--- src/rtl/hazard_ctrl.sv ---
// hazard_ctrl: stall/flush controller for the CowCat32 5-stage pipeline (load-use, branch, memory wait).
// Define PERF_CNT_EN to add the stall_cycles performance counter port.
module hazard_ctrl #(
  parameter int unsigned TIMEOUT = 255
) (
  input  logic        clk,
  input  logic        rst_n,
  input  logic [14:0] inst_ID,
  input  logic [9:0]  inst_EX,
  input  logic        br_taken_EX,
  input  logic        mem_req_MA,
  input  logic        mem_ack,
  output logic        stall_IF,
  output logic        stall_ID,
  output logic        stall_EX,
  output logic        stall_MA,
  output logic        flush_ID,
  output logic        bubble_EX,
  output logic        bubble_WB,
  output logic        mem_timeout
`ifdef PERF_CNT_EN
  ,
  output logic [31:0] stall_cycles
`endif
);

  localparam logic [4:0] OP_R    = 5'b01100;
  localparam logic [4:0] OP_I    = 5'b00100;
  localparam logic [4:0] OP_L    = 5'b00000;
  localparam logic [4:0] OP_S    = 5'b01000;
  localparam logic [4:0] OP_B    = 5'b11000;
  localparam logic [4:0] OP_JALR = 5'b11001;

  localparam logic [16:0] TIMEOUT_L = 17'(TIMEOUT);

  if (TIMEOUT < 2 || TIMEOUT > 65535) begin : g_bad_timeout
    $error("hazard_ctrl: TIMEOUT must lie in 2..65535");
  end

  typedef enum logic [1:0] {
    ST_RUN,
    ST_MEM_WAIT,
    ST_ABORT
  } state_t;

  function automatic logic uses_rs1(input logic [4:0] op);
    return (op == OP_R) || (op == OP_I) || (op == OP_L) ||
           (op == OP_S) || (op == OP_B) || (op == OP_JALR);
  endfunction

  function automatic logic uses_rs2(input logic [4:0] op);
    return (op == OP_R) || (op == OP_S) || (op == OP_B);
  endfunction

  logic [4:0]  id_op;
  logic [4:0]  id_rs1;
  logic [4:0]  id_rs2;
  logic [4:0]  ex_op;
  logic [4:0]  ex_rd;
  logic        lu;
  logic        ms;
  state_t      state;
  state_t      state_nxt;
  logic [15:0] wait_cnt;
  logic [15:0] wait_cnt_nxt;
  logic [16:0] wait_inc;

  assign id_op  = inst_ID[4:0];
  assign id_rs1 = inst_ID[9:5];
  assign id_rs2 = inst_ID[14:10];
  assign ex_op  = inst_EX[4:0];
  assign ex_rd  = inst_EX[9:5];

  assign lu = (ex_op == OP_L) && (ex_rd != 5'd0) &&
              ((uses_rs1(id_op) && (id_rs1 == ex_rd)) ||
               (uses_rs2(id_op) && (id_rs2 == ex_rd)));

  assign wait_inc = {1'b0, wait_cnt} + 17'd1;

  // Next-state: the wait counter equals the number of stalled cycles seen so far
  always_comb begin
    state_nxt    = state;
    wait_cnt_nxt = wait_cnt;
    ms           = 1'b0;
    unique case (state)
      ST_RUN: begin
        ms = mem_req_MA & ~mem_ack;
        if (ms) begin
          state_nxt    = ST_MEM_WAIT;
          wait_cnt_nxt = 16'd1;
        end
      end
      ST_MEM_WAIT: begin
        ms = ~mem_ack;
        if (mem_ack) begin
          state_nxt    = ST_RUN;
          wait_cnt_nxt = 16'd0;
        end else if (wait_inc == TIMEOUT_L) begin
          state_nxt    = ST_ABORT;
          wait_cnt_nxt = 16'd0;
        end else begin
          wait_cnt_nxt = wait_inc[15:0];
        end
      end
      ST_ABORT: begin
        state_nxt = ST_RUN;
      end
      default: begin
        state_nxt    = ST_RUN;
        wait_cnt_nxt = 16'd0;
      end
    endcase
  end

  always_ff @(posedge clk or negedge rst_n) begin
    if (!rst_n) begin
      state    <= ST_RUN;
      wait_cnt <= 16'd0;
    end else begin
      state    <= state_nxt;
      wait_cnt <= wait_cnt_nxt;
    end
  end

  // Output priority: memory stall > taken branch > load-use; all forced low in reset
  always_comb begin
    stall_IF  = 1'b0;
    stall_ID  = 1'b0;
    stall_EX  = 1'b0;
    stall_MA  = 1'b0;
    flush_ID  = 1'b0;
    bubble_EX = 1'b0;
    bubble_WB = 1'b0;
    if (rst_n) begin
      if (ms) begin
        stall_IF  = 1'b1;
        stall_ID  = 1'b1;
        stall_EX  = 1'b1;
        stall_MA  = 1'b1;
        bubble_WB = 1'b1;
      end else if (br_taken_EX) begin
        flush_ID  = 1'b1;
        bubble_EX = 1'b1;
      end else if (lu) begin
        stall_IF  = 1'b1;
        stall_ID  = 1'b1;
        bubble_EX = 1'b1;
      end
    end
  end

  assign mem_timeout = rst_n && (state == ST_ABORT);

`ifdef PERF_CNT_EN
  always_ff @(posedge clk or negedge rst_n) begin
    if (!rst_n) begin
      stall_cycles <= 32'd0;
    end else if (stall_IF) begin
      stall_cycles <= stall_cycles + 32'd1;
    end
  end
`endif

endmodule

--- config.mk ---
export PLATFORM = asap7
export DESIGN_NAME = hazard_ctrl
export DESIGN_NICKNAME = d
export VERILOG_FILES = /design/src/rtl/hazard_ctrl.sv
export SDC_FILE = /design/constraint.sdc
export NUM_CORES = 1
export LEC_CHECK = 0
export ABC_CLOCK_PERIOD_IN_PS = 275
export BUFFER_PORTS_ARGS = -buffer_cell BUFx2_ASAP7_75t_R
export CAP_MARGIN = 5
export CORE_MARGIN = 1.2
export CORE_UTILIZATION = 50
export CORNER = BC
export CTS_BUF_LIST = BUFx2_ASAP7_75t_R
export CTS_CLUSTER_DIAMETER = 40
export DETAILED_ROUTE_END_ITERATION = 16
export PLACE_DENSITY = 0.79
export REMOVE_ABC_BUFFERS = 1
export SETUP_SLACK_MARGIN = 50.0
export SLEW_MARGIN = 20
export SYNTH_ARGS = -nofsm -noshare
export SYNTH_HDL_FRONTEND = slang
export SYNTH_SLANG_ARGS = --single-unit
--- constraint.sdc ---
# times in ps, capacitances in fF
create_clock -name clk -period 275 [get_ports clk]
set_clock_uncertainty 10 [all_clocks]
set_input_delay 27.5 -clock clk [delete_from_list [all_inputs] [get_ports clk]]
set_output_delay 27.5 -clock clk [all_outputs]
set_load 2 [all_outputs]
### Yosys cells after proc, flatten, opt, wreduce, memory -nomap -nowiden

Index checks and enable logic that the tools add are counted.

| cells by class | value |
|---|---|
| $lt $le $gt $ge | 0 |
| reductions and logical operators | 19 |
| divide/modulo/power cells | 0 |
| $mul | 0 |
| equal/unequal tests | 12 |
| bitwise operators | 3 |
| multiplexer cells | 21 |
| shift-type cells | 0 |
| add/subtract/negate cells | 1 |

Operators with widths:

| kind | number |
|---|---|
| two-way mux 16 bit | 3 |
| case mux 16 bit (3 select lines) | 1 |
| adder 16 x 1 -> 17 bit (second input constant) | 1 |
| equality test 17 x 8 -> 1 bit (second input constant) | 1 |
| two-way mux 1 bit | 12 |
| equality test 5 x 4 -> 1 bit (second input constant) | 2 |
| equality test 5 bit | 2 |
| equality test 5 bit (second input constant) | 2 |
| zero test 5 bit | 2 |
| logical OR 1 bit | 8 |
| two-way mux 2 bit | 3 |
| equality test 5 x 3 -> 1 bit (second input constant) | 1 |
| logical AND 1 bit | 5 |
| nonzero test 5 bit | 1 |
| case mux 2 bit (2 select lines) | 1 |
| AND reduction 2 bit | 2 |
| != test 3 bit (second input constant) | 1 |
| equality test 2 x 1 -> 1 bit (second input constant) | 1 |
| equality test 2 bit (second input constant) | 1 |
| zero test 2 bit | 1 |
| != test 2 bit (second input constant) | 1 |
| NOT 1 bit | 2 |
| case mux 1 bit (2 select lines) | 1 |
| AND 1 bit | 1 |

| storage, ports and cells | value |
|---|---|
| ROM bits | 0 |
| input bits | 30 |
| memories | 0 |
| flip-flop bits (word level) | 18 |
| output and inout bits | 8 |
| RAM bits | 0 |
| latch bits | 0 |
| word-level logic and storage cells | 58 |

### Logic depth before layout (Yosys ltp)

Gate-level depths: netlist (run 1).

| depth | value |
|---|---|
| depth after elaboration | 13 |
| depth in mapped cells | 8 |
| gate-level depth less buffers | 6 |

### Least setup slack after synthesis (run 1)

OpenSTA, ideal clock, no wires.

| timing | value |
|---|---|
| path kind | reg2reg |
| start point | register wait_cnt[2] |
| end point | register wait_cnt[5] |
| setup time | 5.2 ps |
| stages on the path, launching flop included | 8 |
| arrival | 244.6 ps |
| clock period less this slack | 259.8 ps |
| setup slack | 15.2 ps |
| buffers on the path | 1 |
| required time | 259.8 ps |
| cells stage by stage | DFFASRHQNx1 > OR5x1 > BUFx6f > OR4x1 > XNOR2x1 > OR5x2 > OA211x2 > AO21x2 |

| between the ends | value |
|---|---|
| longest elaborated chain between the ends | 5 |

RTL lines:

| item | RTL line | source |
|---|---|---|
| start: declaration | 64 | `logic [15:0] wait_cnt;` |
| start signal: assignment | 121 | `wait_cnt <= wait_cnt_nxt;` |
| adder 16 x 1 -> 17 bit (*) | 78 | `assign wait_inc = {1'b0, wait_cnt} + 17'd1;` |
| equality test 17 x 8 -> 1 bit | 98 | `end else if (wait_inc == TIMEOUT_L) begin` |
| two-way mux 16 bit (*) | 98 |  |
| two-way mux 16 bit (*) | 95 | `if (mem_ack) begin` |
| case mux 16 bit (3 select lines) (*) | 85 | `unique case (state)` |

Mark *: on every way between the ends. The rest lies on a longest branch, timed or not.
A chain may end at the register's enable or synchronous reset.

### Final worst setup path (run 1)

| timing | value |
|---|---|
| start point | register wait_cnt[4] |
| end point | register wait_cnt[7] |

The elaborated chain is that of the path after synthesis.

==> flow_summary_export.csv, run 1 <==
group,metric,value,unit
place,port_buffers,37,
yosys,ys_seq_area_share,32.23,%
route,vias,1855,
setup_path,reg2reg_from,"wait_cnt[4]",
timing,setup_viol,0,
timing,slew_headroom,81.16,%
clock_network,cts_root_buffer,"BUFx2",
global_routing,grt_pass1_wl,792,um
timing,worst_pin_slew,60.28,ps
yosys,syn_avg_cell_area,0.1299,sq um
yosys,synth_area_leaders,"DFFASRHQNx1 (32%), XOR2x2 (6.1%), INVx1 (5.8%), XNOR2x2 (4.5%), OR4x1 (4.3%)",
setup_path,worstSetupPathType,"flop to flop",
clock_network,clk_path_buf_depth,2,
outcome,status,"complete, no violations",
setup_path,rrSetupSlack,27,ps
clock_network,clk_latency,33,ps
setup_path,cpMostUsedCell,"OR5x1",
cells_and_area,multi_input_area,12.60,sq um
timing,fmax,4039,MHz
place,hpwlAfterDp,384.6,um
place,place.gp.congestion,0.5211,
timing,min_period,247.6,ps
setup_path,crit_path_top_delay_cell,"DFFASRHQNx1",
cells_and_area,fin_nets,270,
die,initial_core_util,53.05,%
setup_path,worstSetupEndpointType,"flop",
route,first_iter_violations,45,
route,drc,0,
clock_network,cts_tree,"done",
route,drt-total-wl,490,um
route,firstDrtPassIters,3,
yosys,synth_top_area_share,32.23,%
global_routing,grt_max_degree,22,
die,coreArea,39.91,sq um
yosys,synth_top_cell_by_area,"DFFASRHQNx1",
min_path,min_path_type,"input pin to flop",
die,die-width,8.906,um
global_routing,grt-ovfl-total,0,
pwr,power_density,5803,nW/um^2
cells_and_area,area_growth,32.71,%
clock_network,numCtsBuffers,3,
cells_and_area,final_cells,284,
global_routing,track_usage,7.693,%
place,dpl.cell_count,265,
yosys,syn_area,21.17,sq um
die,die_h,8.906,um
route,viasPerCell,6.532,
cells_and_area,diodes,0,
route,drtAntennaViolNets,0,
timing,hold_violations,0,
min_path,hold_depth,3,
setup_path,cp_cell_sequence,"OR5x1 -> BUFx3 -> OR3x1 -> OR2x2 -> XNOR2x2 -> OR5x1 -> AO32x1",
setup_path,reg2reg_depth,7,
die,fp-row-count,23,
setup_path,worst_ep_required_time,297,ps
clock_network,cts_max_level,1,
yosys,ys_warn_count,1,
yosys,ys_ff_latch,18,
setup_path,crit_path_max_incr_delay,46,ps
route,post_drt_wl_per_cell,1.725,um
timing,fin_crit_sh,90.03,%
yosys,synthFlopType,"DFFASRHQNx1",
yosys,ys_types,35,
clock_network,cts.sinks,18,
global_routing,first_global_vias,1864,
pwr,power,0.1630,mW
clock_network,clk_pin_slew_worst_paths,21,ps
timing,rsz0062_at_grt,"true",
yosys,async_flop_share,100.0,%
pwr,power.leakage,16.56,nW
cells_and_area,register_area,6.823,sq um
run,cap_viol_max_count,0,
pwr,vdd_drop_max,0.002135,V
timing,drv_slew,0,
cells_and_area,drive_gt1_share,47.90,%
min_path,holdPathEnd,"wait_cnt[11]",
setup_path,r2r-end,"wait_cnt[7]",
setup_path,worstPathMaxFanout,6,
min_path,hold_start,"mem_req_MA",
cells_and_area,fillCellCount,197,
yosys,synth_cells,163,
die,dieArea,79.32,sq um
setup_path,cp.arrival,269,ps
setup_path,critPathLaunchType,"flop",
die,io_pins,38,
==> kinds of logic (layout without fill, tap and decap cells) <==
| group | Yosys count | after routing | share of synthesized area (%) |
|---|---|---|---|
| AND/OR/NAND/NOR | 57 | 57 | 26.31 |
| other | 1 | 18 | 0.2066 |
| XOR/XNOR | 15 | 15 | 11.43 |
| AO/OA/AOI/OAI | 35 | 35 | 20.18 |
| flip-flops | 18 | 18 | 32.23 |
| buffers and inverters | 37 | 95 | 9.642 |
==> through the flow <==
step                setup TNS, ps  cell area (sq um)  setup slack [ps]  utilization [%]  hold WS (ps)
finish                          0              28.10             27.41            70.41         7.448
detailed placement              0              26.10             9.728            65.40         34.06
floorplan                  -3.951              21.10            -3.951                -        0.5965
global placement                0              26.10             14.06            65.40         34.15
CTS                             0              27.56             28.66            69.05         7.523
global route                    0              28.10             22.19            70.41         7.092
==> registers in the layout (all words and copies together) (netlist names) <==
signal,flops
state,2
wait_cnt,16
==> per-layer routing <==
layer  wire, um  vias to the layer above  share of wire (%)  track usage (%)
M1            -                      706                  -                -
M3          262                      124                 53            16.92
M7            0                        -                  0                0
M2          158                      996                 32            15.02
M6            0                        0                  0                0
M4           42                       29                8.6            2.711
M5           26                        0                5.3            2.607
==> where the power goes <==
part	internal, mW	switching, mW
logic	0.0294	0.0288
clock network	0.0149	0.0283
registers	0.0601	0.00150
total	0.104	0.0586
==> worst max-delay path, delay by kind of cell, from the launching register on <==
family / cells / cell delay, ps
AND/OR/NAND/NOR: 4 / 124
AO/OA/AOI/OAI: 1 / 24
flip-flops: 1 / 46
buffers and inverters: 1 / 23
XOR/XNOR: 1 / 19
==> layout make-up <==
class	instances	area share (%)
flip-flops and latches	18	24.29
well taps	46	4.774
clock buffers	3	0.7784
repair buffers	64	18.16
inverters	28	4.359
tie cells	18	2.802
multi-input cells	107	44.84
==> worst max path at each step <==
stage / end / cells past startpoint / start
floorplan: wait_cnt[5] / 6 / wait_cnt[0]
global placement: wait_cnt[7] / 7 / wait_cnt[4]
detailed placement: wait_cnt[7] / 7 / wait_cnt[4]
CTS: wait_cnt[5] / 7 / wait_cnt[3]
global route: wait_cnt[7] / 7 / wait_cnt[4]
finish: wait_cnt[7] / 7 / wait_cnt[4]
==> cells in the final DEF, fill, tap and decap left out, types with 2 or more instances in the layout <==
cell	netlist	routed
BUFx2	6	41
INVx1	28	28
BUFx3	1	25
DFFASRHQNx1	18	18
TIEHIx1	1	18
OR4x1	9	9
XOR2x2	8	8
OR2x2	8	8
OA21x2	7	7
OR5x1	7	7
AND2x2	8	7
AO32x1	7	7
OR3x1	7	6
XNOR2x2	6	6
AO21x1	5	5
NAND2x1	5	5
NOR2x1	4	4
AND3x1	3	3
AO221x1	3	3
OA211x2	3	3
AO22x1	2	2
OR3x2	1	2
NOR3x2	0	2
OAI22x1	2	2
==> repair_timing <==
action | CTS | global route
gates resized for setup | 2 | 2
endpoints found under the hold margin | 10 | 0
pin swaps | 7 | 5
endpoints found under the setup margin | 11 | 13
setup buffers | 11 | 4
hold buffers | 1 | 0
==> Yosys cell counts, types with 2 or more instances <==
master and count:
OA211x2 3, XNOR2x2 6, NOR2x1 4, AO21x1 5, XOR2x2 8, AND3x1 3
NOR3x1 2, OR3x1 7, OR4x1 9, NAND2x1 5, OR2x2 8, AND2x2 8
INVx1 28, AO221x1 3, BUFx2 6, AO22x1 2, BUFx6f 2, OR5x1 7
OA21x2 7, AO32x1 7, OAI22x1 2, DFFASRHQNx1 18
Note: power is estimated with default switching activity, not from simulation.
==> run 2: changes to the inputs <==
- ABC_CLOCK_PERIOD_IN_PS: 275 -> unset
- CELL_PAD_IN_SITES_DETAIL_PLACEMENT: unset -> 0
- CELL_PAD_IN_SITES_GLOBAL_PLACEMENT: unset -> 1
- CORE_UTILIZATION: 50 -> 44
- PLACE_DENSITY: 0.79 -> 0.87
- SKIP_CTS_REPAIR_TIMING: unset -> 1
==> run 2 against run 1 <==
  * Sequential power is essentially flat
  * Wire length shrank 7.1%
  * Combinational power shrank 3%
  * Count of clock-buffer cells in the layout is the same
  * Die area grew 9.9%
  * Sequential share of layout area grew 0.45 points
  * Maximum frequency grew 0.29%
  * Total power grew 3.5%
  * Worst setup slack gained 0.72 ps
  * Non-clock buffer count shrank 6
  * First-iteration DRC count shrank 62%
==> flow_summary_export.csv, run 2 (synthesized netlist as in run 1, its figures left out) <==
group,metric,value,unit
cells_and_area,final_cell_area,27.59,sq um
setup_path,rrSetupSlack,28,ps
global_routing,first_global_vias,1569,
clock_network,clk_path_buf_depth,2,
setup_path,reg2reg_from,"wait_cnt[12]",
global_routing,grt-ovfl-total,0,
pwr,swShare,37.82,%
min_path,holdPathEnd,"wait_cnt[11]",
clock_network,cts.sinks,18,
timing,drv_slew,0,
die,initial_core_util,45.73,%
pwr,clkPwrFrac,29.8,%
global_routing,grt_max_degree,22,
route,drtAntennaViolNets,0,
timing,finalSetupTns,0,ps
route,first_iter_violations,17,
pwr,vdd_drop_max,0.001272,V
setup_path,cp.arrival,272,ps
cells_and_area,top_register,"wait_cnt",
place,place.gp.congestion,0.5071,
route,vias,1774,
min_path,min_path_type,"input pin to flop",
timing,fin_crit_sh,89.77,%
timing,whs,5.933,ps
setup_path,reg2reg_depth,6,
timing,min_period,246.9,ps
cells_and_area,final_common_cell,"BUFx2",
place,port_buffers,37,
place,postPlaceCellArea,26.21,sq um
timing,slew_headroom,82.77,%
route,wl_m2,163,um
pwr,pwr-share-comb,33.5,%
cells_and_area,final_cells,283,
pwr,power.leakage,15.79,nW
clock_network,clk_latency,35,ps
cells_and_area,fillCellCount,249,
cells_and_area,reg.largest.list,"wait_cnt x16, state x2",
cells_and_area,diodes,0,
setup_path,critPathLaunchType,"flop",
pwr,power_density,6115,nW/um^2
timing,rsz0062_at_grt,"true",
route,viasPerCell,6.269,
min_path,hold_depth,3,
clock_network,cts_tree,"done",
clock_network,numCtsBuffers,3,
pwr,seq_power_share,36.7,%
route,post_drt_wl_per_cell,1.608,um
pwr,power.internal,0.1049,mW
setup_path,worst_ep_required_time,300,ps
route,drt-total-wl,455,um
die,dieArea,87.16,sq um
cells_and_area,largest_reg_flops,16,
setup_path,worstPathMaxFanout,6,
cells_and_area,final_cell_mix,"BUFx2 (41), INVx1 (27), BUFx3 (19)",
clock_network,cts_root_buffer,"BUFx2",
cells_and_area,area_growth,30.30,%
die,coreArea,46.29,sq um
cells_and_area,register_area,6.823,sq um
global_routing,track_usage,6.105,%
route,highest_layer,"M5",
run,cap_viol_max_count,0,
route,m4_length,66,um
setup_path,worstSetupPathType,"flop to flop",
outcome,status,"complete, no violations",
cells_and_area,drive_gt1_share,47.21,%
die,fp-row-count,25,
timing,worst_pin_slew,55.15,ps
die,die_h,9.336,um
min_path,hold_start,"mem_req_MA",
timing,hold_violations,0,
clock_network,clk_pin_slew_worst_paths,27,ps
die,die-width,9.336,um
timing,fmax,4051,MHz
cells_and_area,fin_nets,264,
route,firstDrtPassIters,3,
place,dpl.cell_count,269,
place,hpwlAfterDp,353.9,um
die,io_pins,38,
clock_network,cts_max_level,1,
route,drc,0,
setup_path,worstSetupEndpointType,"flop",
setup_path,r2r-end,"wait_cnt[5]",
cells_and_area,multi_input_area,12.42,sq um
global_routing,grt_pass1_wl,695,um
route,dr_wl_m3,194,um
pwr,p_sw,0.06379,mW
timing,setup_viol,0,
run 2: cell count changes in the layout (fill, tap and decap cells not counted), sizes merged:
cell	delta
INV	+1
BUF	-6
run 2: how the worst max path moves through the flow:
stage / start / end / slack [ps] / depth (start not counted)
after floorplan: wait_cnt[0] / wait_cnt[5] / -4 / 6
after CTS: wait_cnt[4] / wait_cnt[7] / 19 / 7
after global routing: wait_cnt[0] / wait_cnt[5] / 24 / 7
after detailed placement: wait_cnt[4] / wait_cnt[7] / 20 / 7
final: wait_cnt[12] / wait_cnt[5] / 28 / 6
after global placement: wait_cnt[4] / wait_cnt[7] / 22 / 7
run 2: per-layer routing:
layer | vias to the layer above | GRT usage [%]
M1 | 696 | -
M7 | - | 0
M2 | 919 | 14.02
M5 | 0 | 2.911
M3 | 133 | 10.07
M4 | 26 | 3.263
M6 | 0 | 0
run 2: power by group through the flow:
stage / clock [mW] / combinational [mW] / sequential [mW]
after floorplan: 0 / 0.0305 / 0.0661
after global placement: 0 / 0.0560 / 0.0638
after detailed placement: 0 / 0.0562 / 0.0638
after CTS: 0.0503 / 0.0563 / 0.0618
after global routing: 0.0528 / 0.0597 / 0.0621
final: 0.0503 / 0.0565 / 0.0619
run 2: cell type report:
cell class,instances,share of cell area (%)
repair buffers,58,16.60
clock inverters,1,0.2114
multi-input cells,107,45.03
clock buffers,3,0.7928
well taps,50,5.285
tie cells,18,2.854
flip-flops and latches,18,24.74
inverters,28,4.493
run 2: metrics by stage:
step | util, % | worst slack, ps | total power [mW]
CTS | 57.23 | 18.67 | 0.1684
global route | 59.59 | 24.38 | 0.1746
detailed placement | 56.63 | 20.03 | 0.1200
finish | 59.59 | 28.13 | 0.1687
floorplan | - | -3.951 | 0.09662
global placement | 56.63 | 21.60 | 0.1198
run 2: critical path, stage by stage (launching register included):
cell and delay [ps]:
DFFASRHQNx1 59, OR5x1 47, NOR3x2 15, XNOR2x2 29, OR5x2 41, OA211x2 27
AO21x2 18
==> run 3: changes to the inputs <==
- PLACE_DENSITY: 0.87 -> 0.9
==> run 3 against run 2 <==
  * Count of clock-buffer cells in the layout unchanged
  * Maximum frequency is 1.8% lower
  * Via count up 1.0%
  * Total power down 0.93%
  * Die area stayed put
  * Design area up 0.53%
==> flow_summary_export.csv, run 3 (synthesized netlist as in run 1, its figures left out) <==
group,metric,value,unit
setup_path,critPathLaunch,"wait_cnt[1]",
timing,drv_slew,0,
clock_network,cts_root_buffer,"BUFx2",
route,post_drt_wl_per_cell,1.628,um
cells_and_area,top_register,"wait_cnt",
route,vias,1792,
route,drc,0,
cells_and_area,reg.largest.list,"wait_cnt x16, state x2",
clock_network,cts.sinks,18,
timing,rsz0062_at_grt,"true",
pwr,power.leakage,16.03,nW
clock_network,clk_latency,34,ps
route,first_iter_violations,43,
die,fp-row-count,25,
pwr,power_density,6026,nW/um^2
route,viasPerCell,6.288,
cells_and_area,drive_gt1_share,46.81,%
timing,hold_violations,0,
clock_network,numCtsBuffers,3,
die,dieArea,87.16,sq um
setup_path,crit_end,"wait_cnt[5]",
setup_path,worstSetupPathType,"flop to flop",
timing,whs,5.159,ps
setup_path,worstSetupEndpointType,"flop",
clock_network,clk_pin_slew_worst_paths,25,ps
place,dp_slack,14.94,ps
cells_and_area,largest_reg_flops,16,
route,drt-total-wl,464,um
clock_network,clk_path_buf_depth,2,
die,die-width,9.336,um
pwr,vdd_drop_max,0.001472,V
clock_network,cts_max_level,1,
timing,fin_crit_sh,91.45,%
timing,slew_headroom,82.02,%
setup_path,worst_ep_required_time,297,ps
setup_path,rrSetupSlack,24,ps
die,die_h,9.336,um
setup_path,critPathLaunchType,"flop",
global_routing,grt_max_degree,22,
timing,setup_viol,0,
die,io_pins,38,
place,port_buffers,37,
timing,min_period,251.5,ps
route,drtAntennaViolNets,0,
place,hpwlAfterDp,366.2,um
outcome,status,"complete, no violations",
die,initial_core_util,45.73,%
setup_path,worstPathMaxFanout,8,
place,place.gp.congestion,0.5051,
global_routing,grt_pass1_wl,767,um
cells_and_area,area_growth,30.99,%
timing,fin_ws,23.51,ps
global_routing,first_global_vias,1758,
cells_and_area,final_cell_mix,"BUFx2 (41), INVx1 (28), BUFx3 (21)",
global_routing,grt-ovfl-total,0,
setup_path,reg2reg_from,"wait_cnt[1]",
setup_path,cp.arrival,274,ps
min_path,min_path_type,"input pin to flop",
setup_path,reg2reg_depth,7,
route,firstDrtPassIters,3,
timing,worst_pin_slew,57.54,ps
run,cap_viol_max_count,0,
cells_and_area,diodes,0,
setup_path,r2r-end,"wait_cnt[5]",
global_routing,track_usage,6.649,%
timing,fmax,3976,MHz
cells_and_area,final_common_cell,"BUFx2",
cells_and_area,fin_nets,266,
clock_network,cts_tree,"done",
die,coreArea,46.29,sq um
==> run 3: worst min path at each step <==
stage / from / end / slack (ps) / cells past startpoint
after global placement: rst_n / wait_cnt[6] / 36 / 2
after detailed placement: rst_n / wait_cnt[6] / 37 / 2
after global routing: mem_req_MA / wait_cnt[11] / 6 / 3
after floorplan: rst_n / state[0] / 0.6 / 0
after CTS: rst_n / wait_cnt[5] / -1 / 2
final: mem_req_MA / wait_cnt[11] / 5 / 3
==> run 3: routing by layer <==
metal / routed length (um) / up-vias / GRT usage, % / share of wire (%)
M7: 0 / - / 0 / 0
M6: 0 / 0 / 0 / 0
M5: 26 / 0 / 2.911 / 5.6
M4: 53 / 24 / 2.378 / 11
M3: 215 / 125 / 12.41 / 46
M2: 170 / 943 / 14.89 / 37
M1: - / 700 / - / -
==> run 3: layout make-up <==
cell class / count / area [sq um]
fill: 265 / 18.56
tie: 18 / 0.7873
sequential: 18 / 6.823
clock buffer: 3 / 0.2187
multi-input combinational: 107 / 12.41
timing repair buffer: 60 / 4.753
clock inverter: 1 / 0.05832
tap: 50 / 1.458
inverter: 28 / 1.225
==> run 3: power breakdown <==
part	internal (mW)	total, mW	leakage (nW)	switching [mW]
combinational	0.0279	0.0552	14.0	0.0273
clock	0.0161	0.0493	0.163	0.0332
sequential	0.0601	0.0626	1.83	0.00250
==> run 3: stage by stage <==
| stage | setup TNS (ps) | util, % | instances | power, mW | cell area, sq um |
|---|---|---|---|---|---|
| after floorplan | -3.951 | - | 171 | 0.09662 | 21.10 |
| final | 0 | 59.91 | 285 | 0.1671 | 27.73 |
| after CTS | 0 | 56.85 | 271 | 0.1672 | 26.32 |
| after detailed placement | 0 | 56.25 | 267 | 0.1186 | 26.04 |
| after global routing | 0 | 59.91 | 285 | 0.1745 | 27.73 |
| after global placement | 0 | 56.25 | 267 | 0.1185 | 26.04 |
==> run 3: worst max-delay path, stage by stage, from the launching register on <==
cell         delay (ps)
DFFASRHQNx1          56
OR5x1                37
BUFx6f               19
NOR3x2               11
XNOR2x2              28
OR5x2                41
OA211x2              28
AO21x2               18
